File: src/rtl/clk_rst_seq_if.sv
// Status/control bundle between the MMCM reset sequencer and its user.
// The sequencer side is the slave.
interface clk_rst_seq_if #(
    parameter int RETRY_W = 2
);
    logic               i_mmcm_locked;
    logic               i_restart;
    logic               o_mmcm_reset;
    logic               o_sys_reset;
    logic               o_ready;
    logic               o_fail;
    logic               o_lock_lost;
    logic [RETRY_W-1:0] o_retry_cnt;
    logic [2:0]         o_state;

    modport master (
        output i_mmcm_locked, i_restart,
        input  o_mmcm_reset, o_sys_reset, o_ready, o_fail, o_lock_lost, o_retry_cnt, o_state
    );

    modport slave (
        input  i_mmcm_locked, i_restart,
        output o_mmcm_reset, o_sys_reset, o_ready, o_fail, o_lock_lost, o_retry_cnt, o_state
    );
endinterface

File: src/rtl/clk_rst_seq.sv
// MMCM reset/lock sequencer: holds MMCM reset, waits for lock with timeout and
// bounded retries, and releases the system reset only after lock is stable.
module clk_rst_seq #(
    parameter int RST_HOLD_CYCLES     = 16,
    parameter int LOCK_TIMEOUT_CYCLES = 65536,
    parameter int LOCK_STABLE_CYCLES  = 256,
    parameter int MAX_RETRIES         = 3,
    parameter int RETRY_W             = 2
) (
    input  logic          i_clk,
    input  logic          i_reset_n,
    clk_rst_seq_if.slave  seq
);
    localparam int MAX_HT  = (RST_HOLD_CYCLES > LOCK_TIMEOUT_CYCLES) ? RST_HOLD_CYCLES : LOCK_TIMEOUT_CYCLES;
    localparam int MAX_CNT = (MAX_HT > LOCK_STABLE_CYCLES) ? MAX_HT : LOCK_STABLE_CYCLES;
    localparam int CNT_W   = (MAX_CNT > 1) ? $clog2(MAX_CNT) : 1;

    localparam logic [CNT_W-1:0]   HOLD_LAST    = CNT_W'(RST_HOLD_CYCLES - 1);
    localparam logic [CNT_W-1:0]   TIMEOUT_LAST = CNT_W'(LOCK_TIMEOUT_CYCLES - 1);
    localparam logic [CNT_W-1:0]   STABLE_LAST  = CNT_W'(LOCK_STABLE_CYCLES - 1);
    localparam logic [RETRY_W-1:0] RETRY_LAST   = RETRY_W'(MAX_RETRIES);

    typedef enum logic [2:0] {
        ST_HOLD_RST  = 3'd0,
        ST_WAIT_LOCK = 3'd1,
        ST_STABLE    = 3'd2,
        ST_RUN       = 3'd3,
        ST_FAIL      = 3'd4
    } state_t;

    state_t             state, state_nx;
    logic [CNT_W-1:0]   cnt, cnt_nx;
    logic [RETRY_W-1:0] retry, retry_nx;
    logic               lost_nx;
    logic               sync_q, locked_s;
    logic               mmcm_reset_q, sys_reset_q, ready_q, fail_q, lock_lost_q;

    always_ff @(posedge i_clk or negedge i_reset_n) begin
        if (!i_reset_n) begin
            sync_q   <= 1'b0;
            locked_s <= 1'b0;
        end else begin
            sync_q   <= seq.i_mmcm_locked;
            locked_s <= sync_q;
        end
    end

    always_ff @(posedge i_clk or negedge i_reset_n) begin
        if (!i_reset_n) begin
            state <= ST_HOLD_RST;
            cnt   <= '0;
            retry <= '0;
        end else begin
            state <= state_nx;
            cnt   <= cnt_nx;
            retry <= retry_nx;
        end
    end

    always_comb begin
        state_nx = state;
        retry_nx = retry;
        lost_nx  = 1'b0;
        if (seq.i_restart) begin
            state_nx = ST_HOLD_RST;
            retry_nx = '0;
        end else begin
            case (state)
                ST_HOLD_RST: begin
                    if (cnt == HOLD_LAST) state_nx = ST_WAIT_LOCK;
                end
                ST_WAIT_LOCK: begin
                    if (locked_s) begin
                        state_nx = ST_STABLE;
                    end else if (cnt == TIMEOUT_LAST) begin
                        if (retry == RETRY_LAST) begin
                            state_nx = ST_FAIL;
                        end else begin
                            state_nx = ST_HOLD_RST;
                            retry_nx = retry + RETRY_W'(1);
                        end
                    end
                end
                ST_STABLE: begin
                    if (!locked_s)                state_nx = ST_WAIT_LOCK;
                    else if (cnt == STABLE_LAST)  state_nx = ST_RUN;
                end
                ST_RUN: begin
                    if (!locked_s) begin
                        state_nx = ST_HOLD_RST;
                        retry_nx = '0;
                        lost_nx  = 1'b1;
                    end
                end
                ST_FAIL: ;
                default: state_nx = ST_HOLD_RST;
            endcase
        end

        // Counter only runs in the timed states; any entry (or restart) clears it.
        cnt_nx = cnt;
        if (seq.i_restart || (state_nx != state))
            cnt_nx = '0;
        else if (state == ST_HOLD_RST || state == ST_WAIT_LOCK || state == ST_STABLE)
            cnt_nx = cnt + CNT_W'(1);
    end

    // Outputs are decoded from the next state so the registered copies line up
    // with the state register on the same edge.
    always_ff @(posedge i_clk or negedge i_reset_n) begin
        if (!i_reset_n) begin
            mmcm_reset_q <= 1'b1;
            sys_reset_q  <= 1'b1;
            ready_q      <= 1'b0;
            fail_q       <= 1'b0;
            lock_lost_q  <= 1'b0;
        end else begin
            mmcm_reset_q <= (state_nx == ST_HOLD_RST) || (state_nx == ST_FAIL);
            sys_reset_q  <= (state_nx != ST_RUN);
            ready_q      <= (state_nx == ST_RUN);
            fail_q       <= (state_nx == ST_FAIL);
            lock_lost_q  <= lost_nx;
        end
    end

    assign seq.o_mmcm_reset = mmcm_reset_q;
    assign seq.o_sys_reset  = sys_reset_q;
    assign seq.o_ready      = ready_q;
    assign seq.o_fail       = fail_q;
    assign seq.o_lock_lost  = lock_lost_q;
    assign seq.o_retry_cnt  = retry;
    assign seq.o_state      = state;
endmodule

File: src/flat_wrapper.sv
// flat-port wrapper written by rule: the top's interface ports become plain ports
module clk_rst_seq_flat 
#(
    parameter int RST_HOLD_CYCLES     = 16,
    parameter int LOCK_TIMEOUT_CYCLES = 65536,
    parameter int LOCK_STABLE_CYCLES  = 256,
    parameter int MAX_RETRIES         = 3,
    parameter int RETRY_W             = 2
)
  (i_clk, i_reset_n, seq_i_mmcm_locked, seq_i_restart, seq_o_mmcm_reset, seq_o_sys_reset, seq_o_ready, seq_o_fail, seq_o_lock_lost, seq_o_retry_cnt, seq_o_state);
  clk_rst_seq_if #(.RETRY_W(RETRY_W)) seq_i ();
  input  logic i_clk;
  input  logic i_reset_n;
  input wire logic [$bits(seq_i.i_mmcm_locked)-1:0] seq_i_mmcm_locked;
  input wire logic [$bits(seq_i.i_restart)-1:0] seq_i_restart;
  output wire logic [$bits(seq_i.o_mmcm_reset)-1:0] seq_o_mmcm_reset;
  output wire logic [$bits(seq_i.o_sys_reset)-1:0] seq_o_sys_reset;
  output wire logic [$bits(seq_i.o_ready)-1:0] seq_o_ready;
  output wire logic [$bits(seq_i.o_fail)-1:0] seq_o_fail;
  output wire logic [$bits(seq_i.o_lock_lost)-1:0] seq_o_lock_lost;
  output wire logic [$bits(seq_i.o_retry_cnt)-1:0] seq_o_retry_cnt;
  output wire logic [$bits(seq_i.o_state)-1:0] seq_o_state;
  assign seq_i.i_mmcm_locked = seq_i_mmcm_locked;
  assign seq_i.i_restart = seq_i_restart;
  assign seq_o_mmcm_reset = seq_i.o_mmcm_reset;
  assign seq_o_sys_reset = seq_i.o_sys_reset;
  assign seq_o_ready = seq_i.o_ready;
  assign seq_o_fail = seq_i.o_fail;
  assign seq_o_lock_lost = seq_i.o_lock_lost;
  assign seq_o_retry_cnt = seq_i.o_retry_cnt;
  assign seq_o_state = seq_i.o_state;
  clk_rst_seq #(.RST_HOLD_CYCLES(RST_HOLD_CYCLES), .LOCK_TIMEOUT_CYCLES(LOCK_TIMEOUT_CYCLES), .LOCK_STABLE_CYCLES(LOCK_STABLE_CYCLES), .MAX_RETRIES(MAX_RETRIES), .RETRY_W(RETRY_W)) u_core (.i_clk(i_clk), .i_reset_n(i_reset_n), .seq(seq_i));
endmodule
File: config.mk
export PLATFORM = asap7
export DESIGN_NAME = clk_rst_seq_flat
export DESIGN_NICKNAME = d
export VERILOG_FILES = /design/src/rtl/clk_rst_seq_if.sv /design/src/rtl/clk_rst_seq.sv /design/src/flat_wrapper.sv
export SDC_FILE = /design/constraint.sdc
export NUM_CORES = 1
export LEC_CHECK = 0
export ABC_AREA = 1
export BUFFER_PORTS_ARGS = -buffer_cell BUFx2_ASAP7_75t_R
export CAP_MARGIN = 20
export CORE_MARGIN = 1.5
export CORE_UTILIZATION = 55
export CORNER = WC
export CTS_CLUSTER_DIAMETER = 25
export CTS_CLUSTER_SIZE = 16
export DETAILED_ROUTE_END_ITERATION = 8
export PLACE_DENSITY = 0.87
export SETUP_SLACK_MARGIN = 30.0
export SYNTH_ARGS = -nofsm -noshare
export SYNTH_HDL_FRONTEND = slang
export SYNTH_SLANG_ARGS = --single-unit
File: constraint.sdc
# times in ps, capacitances in fF
create_clock -name i_clk -period 1140 [get_ports i_clk]
set_input_delay 228 -clock i_clk [delete_from_list [all_inputs] [get_ports i_clk]]
set_output_delay 228 -clock i_clk [all_outputs]
set_load 2 [all_outputs]
File: asap7_excerpts/config.mk
# Some lines of asap7/config.mk
# The design's config.mk overrides what is set with ?=.
export DONT_USE_CELLS          = *x1p*_ASAP7* *xp*_ASAP7*
export DONT_USE_CELLS          += SDF* ICG*
export IO_PLACER_H             ?= M4
export IO_PLACER_V             ?= M5
export MIN_ROUTING_LAYER       ?= M2
export MIN_CLK_ROUTING_LAYER   ?= M4
export MAX_ROUTING_LAYER       ?= M7
File: asap7_excerpts/tech.lef
# Some lines of asap7/lef/asap7_tech_1x_201209.lef
LAYER M1
  TYPE ROUTING ;
  DIRECTION VERTICAL ;
  PITCH 0.036 ;
  WIDTH 0.018 ;
END M1
LAYER M2
  TYPE ROUTING ;
  DIRECTION HORIZONTAL ;
  WIDTH 0.018 ;
  PITCH 0.045 0.036 ;
END M2
LAYER M3
  TYPE ROUTING ;
  DIRECTION VERTICAL ;
  PITCH 0.036 ;
  WIDTH 0.018 ;
END M3
LAYER M4
  TYPE ROUTING ;
  DIRECTION HORIZONTAL ;
  PITCH 0.048 ;
  WIDTH 0.024 ;
END M4
LAYER M5
  TYPE ROUTING ;
  DIRECTION VERTICAL ;
  PITCH 0.048 ;
  WIDTH 0.024 ;
END M5
LAYER M6
  TYPE ROUTING ;
  DIRECTION HORIZONTAL ;
  PITCH 0.064 ;
  WIDTH 0.032 ;
END M6
LAYER M7
  TYPE ROUTING ;
  DIRECTION VERTICAL ;
  PITCH 0.064 ;
  WIDTH 0.032 ;
  TYPE ROUTING ;
  DIRECTION VERTICAL ;
END M7
# Some lines of asap7/lef/asap7sc7p5t_28_R_1x_220121a.lef
SITE asap7sc7p5t
  CLASS CORE ;
  SIZE 0.054 BY 0.270 ;
END asap7sc7p5t
File: asap7_excerpts/setRC.tcl
# Some lines of asap7/setRC.tcl
# kohm/um and fF/um, for estimates until the routed wires are extracted.
set_layer_rc -layer M2 -resistance 4.62311E-02 -capacitance 1.84542E-01
set_layer_rc -layer M3 -resistance 3.63251E-02 -capacitance 1.53955E-01
set_layer_rc -layer M4 -resistance 2.03083E-02 -capacitance 1.89434E-01
set_layer_rc -layer M5 -resistance 1.93005E-02 -capacitance 1.71593E-01
set_layer_rc -layer M6 -resistance 1.18619E-02 -capacitance 1.76146E-01
set_layer_rc -layer M7 -resistance 1.25311E-02 -capacitance 1.47030E-01
set_wire_rc -signal -resistance 3.23151E-02 -capacitance 1.73323E-01
set_wire_rc -clock -resistance 5.13971E-02 -capacitance 1.44549E-01
File: asap7_excerpts/cells.lib
/* Excerpt of the cell library that the flow read, with its values unchanged. It holds, for a
   selection of cell families, the type with the most total area after synthesis of run 1. It also
   covers part of the worst setup path after synthesis of run 1. Some of that path's arcs have their
   delay table, in full. Where several tables fit an arc's edges, the slowest sets its delay; tables
   that set no delay on this path are left out. The other tables are samples, cut to their first
   index points. Units and nominal conditions, the same in each file, are given once. Everything
   else is left out. */
/* asap7/lib/NLDM/asap7sc7p5t_AO_RVT_SS_nldm_211120.lib.gz */
library (asap7sc7p5t_AO_RVT_SS_nldm_211120) {
  delay_model : table_lookup;
  capacitive_load_unit (1,ff);
  leakage_power_unit : "1pW";
  time_unit : "1ps";
  voltage_unit : "1V";
  nom_temperature : 100;
  nom_voltage : 0.63;
  operating_conditions (PVT_0P63V_100C) {
    process : 1;
    temperature : 100;
    voltage : 0.63;
  }
  lu_table_template (delay_template_7x7_x1) {
    variable_1 : input_net_transition;
    variable_2 : total_output_net_capacitance;
  }
  cell (AOI21x1_ASAP7_75t_R) {
    area : 0.11664;
    pin (Y) {
      direction : output;
      function : "(!A1 * !B) + (!A2 * !B)";
      max_capacitance : 23.04;
      timing () {
        related_pin : "B";
        timing_sense : negative_unate;
        timing_type : combinational;
        when : "(A1 * !A2)";
        cell_rise (delay_template_7x7_x1) {
          index_1 ("5, 10, 20, 40, 80, 160, 320");
          index_2 ("0.36, 0.72, 1.44, 2.88, 5.76, 11.52, 23.04");
          values ( \
            "12.7283, 15.146, 19.8562, 29.1023, 47.4111, 83.8864, 156.739", \
            "14.0341, 16.4854, 21.2389, 30.6509, 48.9096, 85.3163, 158.189", \
            "17.0664, 19.4792, 24.1901, 33.5064, 51.896, 88.2735, 161.183", \
            "21.4104, 24.5949, 30.3571, 39.7861, 58.305, 94.8436, 167.674", \
            "26.7855, 31.1011, 38.696, 51.1951, 71.2068, 107.711, 180.429", \
            "33.5176, 39.1619, 48.9716, 65.8487, 92.5095, 132.828, 206.324", \
            "41.4762, 48.7961, 61.6573, 83.9761, 119.51, 174.22, 258.916" \
          );
        }
      }
    }
    pin (A1) {
      direction : input;
      capacitance : 1.02945;
    }
    pin (A2) {
      direction : input;
      capacitance : 0.885352;
    }
    pin (B) {
      direction : input;
      capacitance : 1.06635;
    }
  }
}
/* asap7/lib/NLDM/asap7sc7p5t_OA_RVT_SS_nldm_211120.lib.gz */
library (asap7sc7p5t_OA_RVT_SS_nldm_211120) {
  lu_table_template (delay_template_7x7_x1) {
    variable_1 : input_net_transition;
    variable_2 : total_output_net_capacitance;
  }
  cell (OAI21x1_ASAP7_75t_R) {
    area : 0.11664;
    pin (Y) {
      direction : output;
      function : "(!A1 * !A2) + (!B)";
      max_capacitance : 46.08;
      timing () {
        related_pin : "B";
        timing_sense : negative_unate;
        timing_type : combinational;
        when : "(!A1 * A2)";
        cell_fall (delay_template_7x7_x1) {
          index_1 ("5, 10, 20, 40, 80, 160, 320");
          index_2 ("0.72, 1.44, 2.88, 5.76, 11.52, 23.04, 46.08");
          values ( \
            "11.4153, 14.6976, 21.1678, 33.7366, 58.9104, 109.034, 209.31", \
            "12.956, 16.2643, 22.6897, 35.372, 60.4675, 110.628, 210.918", \
            "16.2831, 19.6217, 26.0018, 38.6751, 63.8983, 114.026, 214.193", \
            "21.2404, 25.5968, 32.918, 45.6785, 70.674, 120.624, 220.797", \
            "27.8851, 33.9448, 43.7124, 59.3138, 84.8061, 134.846, 234.697", \
            "37.1255, 45.199, 58.4517, 79.5789, 112.051, 162.29, 262.003", \
            "50.0386, 60.8046, 78.3693, 106.97, 150.131, 216.462, 319.775" \
          );
        }
      }
    }
    pin (A1) {
      direction : input;
      capacitance : 1.02824;
    }
    pin (A2) {
      direction : input;
      capacitance : 0.874367;
    }
    pin (B) {
      direction : input;
      capacitance : 1.16756;
    }
  }
}
/* asap7/lib/NLDM/asap7sc7p5t_SEQ_RVT_SS_nldm_220123.lib */
library (asap7sc7p5t_SEQ_RVT_SS_nldm_220123) {
  power_lut_template (passive_power_template_7x1) {
    variable_1 : input_transition_time;
  }
  cell (DFFASRHQNx1_ASAP7_75t_R) {
    area : 0.37908;
    leakage_power () {
      value : 4004.39;
    }
    pin (QN) {
      direction : output;
      function : "IQN";
      max_capacitance : 46.08;
    }
    pin (CLK) {
      direction : input;
      capacitance : 0.433982;
      internal_power () {
        when : "(!D * !RESETN * !SETN * !QN)";
        rise_power (passive_power_template_7x1) {
          index_1 ("5, 10, 20");
          values ( \
            "0.212268, 0.210696, 0.208206" \
          );
        }
      }
    }
    pin (D) {
      direction : input;
      capacitance : 0.527811;
    }
    pin (RESETN) {
      direction : input;
      capacitance : 0.704025;
    }
    pin (SETN) {
      direction : input;
      capacitance : 1.02641;
    }
    ff (IQN,IQNN) {
      clear : "!SETN";
      clocked_on : "CLK";
      next_state : "!D";
      preset : "!RESETN";
    }
  }
}
/* asap7/lib/NLDM/asap7sc7p5t_SIMPLE_RVT_SS_nldm_211120.lib.gz */
library (asap7sc7p5t_SIMPLE_RVT_SS_nldm_211120) {
  power_lut_template (power_template_7x7_x1) {
    variable_1 : input_transition_time;
    variable_2 : total_output_net_capacitance;
  }
  cell (NAND2x1_ASAP7_75t_R) {
    area : 0.08748;
    leakage_power () {
      value : 1019.9;
    }
    pin (Y) {
      direction : output;
      function : "(!A) + (!B)";
      max_capacitance : 46.08;
    }
    pin (A) {
      direction : input;
      capacitance : 0.924899;
    }
    pin (B) {
      direction : input;
      capacitance : 0.924444;
    }
  }
  cell (NOR2x2_ASAP7_75t_R) {
    area : 0.1458;
    leakage_power () {
      value : 2705.06;
    }
    pin (Y) {
      direction : output;
      function : "(!A * !B)";
      max_capacitance : 92.16;
      internal_power () {
        related_pin : "B";
        rise_power (power_template_7x7_x1) {
          index_1 ("5, 10");
          index_2 ("1.44, 2.88, 5.76");
          values ( \
            "0.362009, 0.367014, 0.370435", \
            "0.355697, 0.362687, 0.368213" \
          );
        }
      }
    }
    pin (A) {
      direction : input;
      capacitance : 1.81013;
    }
    pin (B) {
      direction : input;
      capacitance : 1.92722;
    }
  }
}
== Use of the excerpt's cells after synthesis of run 1 ==
Instances and area
  DFFASRHQNx1: number 27, total area 10.235 µm²
  NOR2x2: number 14, total area 2.041 µm²
  NAND2x1: number 22, total area 1.925 µm²
  OAI21x1: number 8, total area 0.933 µm²
  AOI21x1: number 5, total area 0.583 µm²
  other types (25): number 105, total area 9.900 µm²
  all cells: number 181, total area 25.617 µm²

== Worst setup path after synthesis of run 1, arc by arc ==
Ideal clock, no wire load.
Start of the path
  path kind: input to register
  input arrival: 228.0 ps
Arc by arc
  INVx1: timing arc A->Y, edge in and out fall->rise, input slew 0.0 ps, load 3.51 fF, cell delay 26.1 ps, arrival at the output 254.1 ps
  OAI21x1: timing arc B->Y, edge in and out rise->fall, input slew 53.3 ps, load 2.08 fF, cell delay 32.0 ps, arrival at the output 286.1 ps
  AOI21x1: timing arc B->Y, edge in and out fall->rise, input slew 35.9 ps, load 2.81 fF, cell delay 38.1 ps, arrival at the output 324.2 ps
  NAND2x1: timing arc B->Y, edge in and out rise->fall, input slew 58.0 ps, load 0.88 fF, cell delay 21.2 ps, arrival at the output 345.3 ps
  AOI21x1: timing arc A2->Y, edge in and out fall->rise, input slew 23.9 ps, load 1.91 fF, cell delay 27.4 ps, arrival at the output 372.7 ps
  NAND2x2: timing arc B->Y, edge in and out rise->fall, input slew 39.2 ps, load 7.90 fF, cell delay 35.3 ps, arrival at the output 408.0 ps
  BUFx12f: timing arc A->Y, edge in and out fall->fall, input slew 45.6 ps, load 19.25 fF, cell delay 44.8 ps, arrival at the output 452.8 ps
  NOR2x2: timing arc B->Y, edge in and out fall->rise, input slew 25.5 ps, load 0.53 fF, cell delay 14.5 ps, arrival at the output 467.3 ps
End of the path
  arrival: 467.3 ps
  required time: 1105.1 ps
  setup slack: 637.8 ps

==> metrics, run 1 <==
Starting Density 0.581; final count of negative-setup-slack endpoints 0; max-cap viol count 0; largest net degree at the start of global routing 28; status finished clean; Worst path slowest cell DFFASRHQNx1; Mapped Avg Cell Area roughly 0.14 um2; CP endpoint kind output port; Routed Antenna Nets 0; M2 Use GR 0.100; Rows 24; Most Crowded Layer GR M2; largest area contributor in the netlist DFFASRHQNx1; Bufs on Longest Clock Path 2; drt total wl 350 um; GR Overflow Total 0; Max Clk Rate 1.87 GHz; Area Overhead vs Synth 12.5%; Post-synth ARST share 1.00; M4 usage 0.0124; most common cell in the netlist DFFASRHQNx1; first-pass GRT wire length 603 um; postcts setup bufs 0; Port Buffers 13; fin area a little under 30 um2; Final TNS setup 0 ps; Final Cycle Share 0.469; RSZ-0062 raised after global routing no; crit start category flop; CP Cell Sequence INVx1 -> BUFx2; core box area roughly 44 um2; total track usage 0.0469; Synth top area share 0.400; sequential fraction of the synthesis area 0.400; Final min period between 500 and 600 ps; hold_buf cts 0; Die H 9.82 um; r2r setup slk ~610 ps; Cells after Synth about 180; Max-slew headroom 0.316; Cell Area, Placed 28.4 um2; Synth Cell Area 25.6 um2; clk_skew 10.0 ps; Worst-path clk slew 70 ps; H-tree levels 1; post-DP HPWL around 280 um; detailed-route via count 1,515; Inserted Clock Buffers 3; crit path DAT approximately 300 ps; Synth area leaders DFFASRHQNx1 (40%), NOR2x2 (8.0%), NAND2x1 (7.5%); critical path peak fanout 6; Yosys warnings 1; die area ~97 um2; pwr/cell area between 1000 and 1500 nW/um2; die width 9.82 um; CTS sink count 27; Final Hold Viols 0; post-CTS resize count 0; Least-Margin Pin Slew between 200 and 250 ps; M3 Track Usage GR 0.0993; CTS tree built; Pre-antenna DRT Iters 2; mean routed wirelength per cell around 1.3 um; CP peak stage delay about 140 ps; Clock Latency Late Sink about 77 ps; number of global-route vias before repair 1,363; diode count 0; Pleak ~0.3 uW; final net count approximately 220; clk root buf BUFx2; Max VDD drop between 0.3 and 0.4 mV; most common library cells after synthesis DFFASRHQNx1 (27), INVx1 (25), NAND2x1 (22); dominant synthesized flop cell DFFASRHQNx1; synth unique cells 30; DRC 0; CP Class flop to output port; Initial DRC Count 37; Worst Path Buf+Inv 2; layout cell share with drive strength beyond 1 0.279; routability cong. 0.496; Pins Over Slew Limit 0; type of the most critical hold path flop to flop; CP delay by family, top flip-flops; via/cell ratio around 5.7; worst path required time 912 ps; synthesis-stage register bit count 27; Ports 14
[through the flow]
step / setup WS, ps / total power (uW) / instances / utilization / hold slack [ps]
2_1_floorplan: 638 / 18.7 / 207 / - / 67.2
3_3_place_gp: 567 / 19.6 / 263 / 0.644 / 67.5
3_5_place_dp: 561 / 19.6 / 263 / 0.644 / 72.7
4_1_cts: 602 / 30.7 / 267 / 0.654 / 70.1
5_1_grt: 588 / 31.6 / 267 / 0.654 / 72.4
6_report: 605 / 30.5 / 267 / 0.654 / 70.3
[report_power, final]
group | internal, uW | total (uW) | switching, uW
Sequential | 13.9 | 14.6 | 0.562
Combinational | 1.58 | 4.60 | 2.78
Clock | 5.03 | 11.3 | 6.29
Total | 20.6 | 30.5 | 9.64
[layout by cell type, fill, tap and decap left out]
master       count
DFFASRHQNx1     27
TIEHIx1         27
INVx1           25
NAND2x1         22
NOR2x1          21
BUFx2           16
NOR2x2          14
OAI21x1          8
AO21x1           8
AND2x2           7
XOR2x2           6
AOI21x1          5
OA21x2           5
OR3x1            4
NAND2x2          3
AND3x1           3
NAND3x1          3
XNOR2x2          3
OR4x1            2
INVx4            1
INVx6            1
AND3x2           1
AOI22x1          1
AOI211x1         1
AO31x2           1
OR2x2            1
NOR3x1           1
OA211x2          1
BUFx10           1
[per-layer routing]
metal,part of all wire,vias up,wire [um]
M1,-,608,-
M2,0.38,826,133
M3,0.53,69,184
M4,0.063,12,22
M5,0.029,0,10
M6,0,0,0
M7,0,-,0
[sequential cells by signal (all words and copies together), names as in the netlist]
| signal | cells |
|---|---|
| u_core.cnt | 16 |
| u_core.seq.o_state | 3 |
| u_core.seq.o_retry_cnt | 2 |
| u_core.locked_s | 1 |
| u_core.seq.o_lock_lost | 1 |
| u_core.seq.o_mmcm_reset | 1 |
| u_core.seq.o_ready | 1 |
| u_core.seq.o_sys_reset | 1 |
| u_core.sync_q | 1 |
[worst paths after layout]
kind                                                endpoint  cells after the start                            start
min in group asynchronous          u_core.cnt[8]$_DFFE_PN0P_                      1                        i_reset_n
setup / recovery                                  seq_o_fail                      2  u_core.seq.o_state[2]$_DFF_PN0_
max in group asynchronous  u_core.seq.o_mmcm_reset$_DFF_PN1_                      1                        i_reset_n
hold reg to reg                    u_core.locked_s$_DFF_PN0_                      1          u_core.sync_q$_DFF_PN0_
setup reg to reg                   u_core.cnt[4]$_DFFE_PN0P_                      9  u_core.seq.o_state[1]$_DFF_PN0_
hold / removal                     u_core.locked_s$_DFF_PN0_                      1          u_core.sync_q$_DFF_PN0_
[logic make-up (layout without fill, tap and decap cells)]
| family | Yosys count | count (layout) | synth area share |
|---|---|---|---|
| simple gates | 82 | 82 | 0.332 |
| buf+inv | 32 | 44 | 0.0780 |
| compound gates | 30 | 30 | 0.133 |
| flops | 27 | 27 | 0.400 |
| xor+xnor | 9 | 9 | 0.0563 |
| other cells | 1 | 27 | 0.00171 |
[layout make-up]
cell class,instances,area [um2]
repair buffers,13,0.948
inverters,27,1.30
fillers,230,15.3
tie cells,27,1.18
flip-flops and latches,27,10.2
clock buffers,4,0.423
well taps,48,1.40
multi-input cells,121,13.3
No activity file was read; power rests on OpenSTA's default activity.
==> inputs of run 2 (changes only) <==
- clock period: 1140 -> 509 ps (I/O delays scaled with it)
==> metrics, run 2 (synthesis gave the netlist of run 1 again) <==
clk_skew 8.11 ps (was 10.0 ps); r2r setup slk 45 ps (was 611 ps); Port Buffers 13 (unchanged); Final TNS setup 0 ps (unchanged); Pleak 0.333 uW (was 0.303 uW); Pre-antenna DRT Iters 2 (unchanged); Worst-path clk slew 67 ps (was 70 ps); Place WS 38.8 ps (was 561 ps); total track usage 0.0478 (was 0.0469); Final Hold Viols 0 (unchanged); die area 96.5 um2 (unchanged); H-tree levels 1 (unchanged); number of global-route vias before repair 1,417 (was 1,363); first-pass GRT wire length 620 um (was 603 um); Starting Density 0.581 (unchanged); worst path required time 559 ps (was 912 ps); Max Clk Rate about 2.2 GHz; Rows 24 (unchanged); type of the most critical hold path input port to flop (was flop to flop); fill count 239 (was 230); Clock Latency Late Sink 75 ps (was 77 ps); Worst Slack Setup Final 45.5 ps (was 605 ps); combinational power share 0.169 (was 0.151); CP Cell Sequence NOR2x2 -> NAND2x2 -> INVx1 -> NAND2x1 -> OAI21x1 -> AOI21x1 -> NAND2x1 -> AOI21x1 -> NAND2x2 -> BUFx6f -> NOR2x1 (was INVx1 -> BUFx2); final net count 240 (was 224); RSZ-0062 raised after global routing no (unchanged); post-CTS resize count 0 (unchanged); CP peak stage delay 132 ps (was 142 ps); most common cell after layout, fill and taps aside BUFx2; Inserted Clock Buffers 3 (unchanged); status finished clean (unchanged); CTS sink count 27 (unchanged); internal power 41.5 uW (was 20.6 uW); CTS tree built (unchanged); Area Overhead vs Synth 17.7% (was 12.5%); most frequent cells in the layout BUFx2 (29), DFFASRHQNx1 (27), TIEHIx1 (27) (was DFFASRHQNx1 (27), TIEHIx1 (27), INVx1 (25)); mean routed wirelength per cell 1.25 um (was 1.31 um); CP endpoint kind flop (was output port); Initial DRC Count 27 (was 37); fin area 30.2 um2 (was 28.8 um2); CP Class flop to flop (was flop to output port); M2 Use GR 0.108 (was 0.100); routability cong. 0.496 (about the same); Seq pwr share 0.514 (was 0.478); clk root buf BUFx2 (unchanged); largest net degree at the start of global routing 28 (unchanged); layout cell share with drive strength beyond 1 0.328 (was 0.279); max FFs per register 16 (unchanged); Cell Area, Placed 29.2 um2 (was 28.4 um2); critical path peak fanout 7 (was 6); max-cap viol count 0 (unchanged); Final Cycle Share 0.911; M4 usage 0.0112 (was 0.0124); final count of negative-setup-slack endpoints 0 (unchanged); detailed-route via count 1,555 (was 1,515); DRC 0 (unchanged); crit path DAT 513 ps (was 307 ps); area of the multi-input gates 13.3 um2 (unchanged); Die H 9.82 um (unchanged); Final min period 464 ps; Worst path slowest cell DFFASRHQNx1 (unchanged); Net Sw Power 21.4 uW (was 9.64 uW); diode count 0 (unchanged); GR Overflow Total 0 (unchanged); Reg with most FFs u_core.cnt (unchanged); Max-slew headroom 0.421 (was 0.316); die width 9.82 um (unchanged); switching share of total power 0.338 (was 0.316); Max VDD drop 0.771 mV (was 0.320 mV); Ports 14 (unchanged); pwr/cell area 2100 nW/um2 (was 1060 nW/um2); Pins Over Slew Limit 0 (unchanged); Least-Margin Pin Slew 185 ps (was 219 ps); core box area 44.1 um2 (unchanged); via/cell ratio 5.49 (was 5.67); crit start category flop (unchanged); Bufs on Longest Clock Path 2 (unchanged); Clk pwr share 0.317 (was 0.371); Sequential Area 10.2 um2 (unchanged); drt total wl 354 um (was 350 um); Routed Antenna Nets 0 (unchanged); post-DP HPWL 288 um (was 281 um); Most Crowded Layer GR M2 (unchanged); M3 Track Usage GR 0.100 (was 0.0993)
-- run 2: final cells by class --
cell class / count / share of cell area
clock buffers: 4 / 0.00967
well taps: 48 / 0.0464
inverters: 27 / 0.0430
tie cells: 27 / 0.0392
multi-input cells: 121 / 0.442
repair buffers: 29 / 0.0798
flip-flops and latches: 27 / 0.339
-- run 2: routing by layer --
metal / up-vias / wire, um
M1: 640 / -
M2: 852 / 144
M3: 51 / 183
M4: 12 / 18
M5: 0 / 7
M6: 0 / 0
M7: - / 0
-- run 2: final timing paths --
| path | startpoint | to | cells after the start |
|---|---|---|---|
| setup / recovery | u_core.cnt[10]$_DFFE_PN0P_ | u_core.cnt[4]$_DFFE_PN0P_ | 11 |
| hold / removal | seq_i_mmcm_locked | u_core.sync_q$_DFF_PN0_ | 1 |
| setup reg to reg | u_core.cnt[10]$_DFFE_PN0P_ | u_core.cnt[4]$_DFFE_PN0P_ | 11 |
| hold reg to reg | u_core.sync_q$_DFF_PN0_ | u_core.locked_s$_DFF_PN0_ | 1 |
| max in group asynchronous | i_reset_n | u_core.seq.o_mmcm_reset$_DFF_PN1_ | 1 |
| min in group asynchronous | i_reset_n | u_core.cnt[12]$_DFFE_PN0P_ | 1 |
-- run 2: timing repair --
action	in CTS	in global routing
cloned	0	0
hold buffers	0	0
setup buffers	2	5
setup endpoints to repair	2	8
-- run 2: critical path, delay by kind of cell, from the launching register on --
kind	cells	cell delay, ps
flip-flops	1	132
AND/OR/NAND/NOR	6	160
buffers and inverters	2	64
AO/OA/AOI/OAI	3	81
-- run 2: metrics by stage --
stage | power [uW] | util | instances | hold WS, ps
floorplan | 41.5 | - | 207 | 59.0
global placement | 44.2 | 0.662 | 272 | 67.6
detailed placement | 44.2 | 0.662 | 272 | 69.7
CTS | 63.6 | 0.674 | 278 | 13.1
global route | 65.9 | 0.684 | 283 | 6.59
finish | 63.2 | 0.684 | 283 | 15.1
-- run 2: power by group through the flow --
| stage | Combinational (uW) | Clock [uW] | Sequential, uW |
|---|---|---|---|
| 2_1_floorplan | 8.12 | 0 | 33.4 |
| 3_3_place_gp | 10.7 | 0 | 33.5 |
| 3_5_place_dp | 10.7 | 0 | 33.5 |
| 4_1_cts | 10.7 | 20.4 | 32.5 |
| 5_1_grt | 11.3 | 22.0 | 32.6 |
| 6_report | 10.7 | 20.1 | 32.5 |
==> inputs of run 3 (changes only) <==
- CORE_UTILIZATION: 55 -> 50
- PLACE_DENSITY: 0.87 -> 0.81
==> metrics, run 3 (synthesis gave the netlist of run 1 again) <==
Sequential Area 10.2 um2 (unchanged); Max VDD drop 0.801 mV (was 0.771 mV); clk root buf BUFx2 (unchanged); critical path peak fanout 6 (was 7); drt total wl 371 um (was 354 um); DRC 0 (unchanged); CTS tree built (unchanged); layout cell share with drive strength beyond 1 0.333 (was 0.328); crit start category flop (unchanged); placed instance count 277 (was 272); Reg with most FFs u_core.cnt (unchanged); Pre-antenna DRT Iters 3 (was 2); max FFs per register 16 (unchanged); H-tree levels 1 (unchanged); Pins Over Slew Limit 0 (unchanged); Max-slew headroom 0.416 (was 0.421); post-DP HPWL 293 um (was 288 um); RSZ-0062 raised after global routing no (unchanged); crit path DAT 504 ps (was 513 ps); CP Class flop to flop (unchanged); Inserted Clock Buffers 3 (unchanged); most common cell after layout, fill and taps aside BUFx2 (unchanged); Area Overhead vs Synth 19.4% (was 17.7%); final count of negative-setup-slack endpoints 0 (unchanged); detailed-route via count 1,580 (was 1,555); M4 WL 13 um (was 18 um); post-CTS resize count 0 (unchanged); hold_buf cts 0 (unchanged); Final Cycle Share 0.885 (was 0.911); core box area 50.0 um2 (was 44.1 um2); Routed Antenna Nets 0 (unchanged); Final min period 450 ps (was 464 ps); max-cap viol count 0 (unchanged); area of the multi-input gates 13.3 um2 (unchanged); Clock Latency Late Sink 77 ps (was 75 ps); Pleak 0.338 uW (was 0.333 uW); Least-Margin Pin Slew 187 ps (was 185 ps); pwr/cell area 2290 nW/um2 (was 2100 nW/um2); total track usage 0.0474 (was 0.0478); die area 103 um2 (was 96.5 um2); CP endpoint kind flop (unchanged); Initial DRC Count 9 (was 27); GR Overflow Total 0 (unchanged); CTS sink count 27 (unchanged); fill count 282 (was 239); Die H 10.2 um (was 9.82 um); Starting Density 0.512 (was 0.581); diode count 0 (unchanged); final net count 242 (was 240); number of global-route vias before repair 1,522 (was 1,417); Ports 14 (unchanged); die width 10.2 um (was 9.82 um); M2 WL 153 um (was 144 um); routability cong. 0.509 (was 0.496); Final Non-Filler Cells 289 (was 283); Worst Slack Setup Final 58.8 ps (was 45.5 ps); Max Clk Rate 2.22 GHz (was 2.16 GHz); largest net degree at the start of global routing 28 (unchanged); M3 WL post-DR 195 um (was 183 um); clk_skew 8.34 ps (was 8.11 ps); Worst-path clk slew 72 ps (was 67 ps); Port Buffers 13 (unchanged); most frequent cells in the layout BUFx2 (28), DFFASRHQNx1 (27), TIEHIx1 (27) (was BUFx2 (29), DFFASRHQNx1 (27), TIEHIx1 (27)); Rows 26 (was 24); status finished clean (unchanged); first-pass GRT wire length 632 um (was 620 um); Final TNS setup 0 ps (unchanged); Bufs on Longest Clock Path 2 (unchanged); via/cell ratio 5.47 (was 5.49); mean routed wirelength per cell 1.28 um (was 1.25 um); type of the most critical hold path input port to flop (unchanged); worst path required time 563 ps (was 559 ps); Place WS 38.2 ps (was 38.8 ps); Final Hold Viols 0 (unchanged)
[run 3: cell count changes in the layout (fill, tap and decap cells not counted)]
cell / before / now
BUFx10: 0 / 1
BUFx2: 29 / 28
BUFx3: 0 / 2
[run 3: cell type report]
class                   count  share of cell area
clock buffers               4              0.0138
inverters                  27              0.0424
multi-input cells         121               0.436
flip-flops and latches     27               0.335
well taps                  52              0.0496
tie cells                  27              0.0386
repair buffers             31              0.0844
[run 3: repair_timing]
item / 4_1_cts / 5_1_grt
endpoints found under the setup margin: 1 / 13
pin swaps: 0 / 1
setup buffers: 2 / 6
[run 3: final timing paths]
kind	start	end	slack [ps]	cells after the start
max reg2reg	u_core.cnt[14]$_DFFE_PN0P_	u_core.cnt[4]$_DFFE_PN0P_	59	10
min reg2reg	u_core.sync_q$_DFF_PN0_	u_core.locked_s$_DFF_PN0_	66	1
max	u_core.cnt[14]$_DFFE_PN0P_	u_core.cnt[4]$_DFFE_PN0P_	59	10
min	seq_i_mmcm_locked	u_core.sync_q$_DFF_PN0_	10	1
min in group asynchronous	i_reset_n	u_core.seq.o_ready$_DFF_PN0_	44	1
max in group asynchronous	i_reset_n	u_core.seq.o_sys_reset$_DFF_PN1_	376	1
[run 3: metrics by stage]
step | utilization | cell area (um2) | power [uW] | hold slack [ps]
floorplan | - | 26.8 | 41.5 | 59.0
global placement | 0.588 | 29.4 | 44.3 | 67.4
detailed placement | 0.588 | 29.4 | 44.3 | 68.3
CTS | 0.601 | 30.0 | 69.9 | 8.58
global route | 0.611 | 30.6 | 72.0 | 4.21
finish | 0.611 | 30.6 | 69.9 | 9.93
[run 3: critical path, cell delays in order, from the launching register on]
cell and delay [ps]:
DFFASRHQNx1 132, BUFx3 45, NAND2x1 20, NOR2x1 22, NAND2x1 31, OAI21x1 19, NAND2x1 31, AO31x2 42
NAND2x2 24, BUFx3 41, NOR2x1 17
[run 3: power by group]
part           switching (uW)  internal (uW)
clock                    14.9           11.3
combinational            6.56           4.39
sequential               1.16           31.2
[run 3: metal layers]
metal  vias up  GRT usage  share of wire
M3          41      0.100           0.53
M2         884      0.103           0.41
M4          11    0.00841          0.035
M7           -          0              0
M5           0     0.0170          0.027
M6           0          0              0
M1         644          -              -
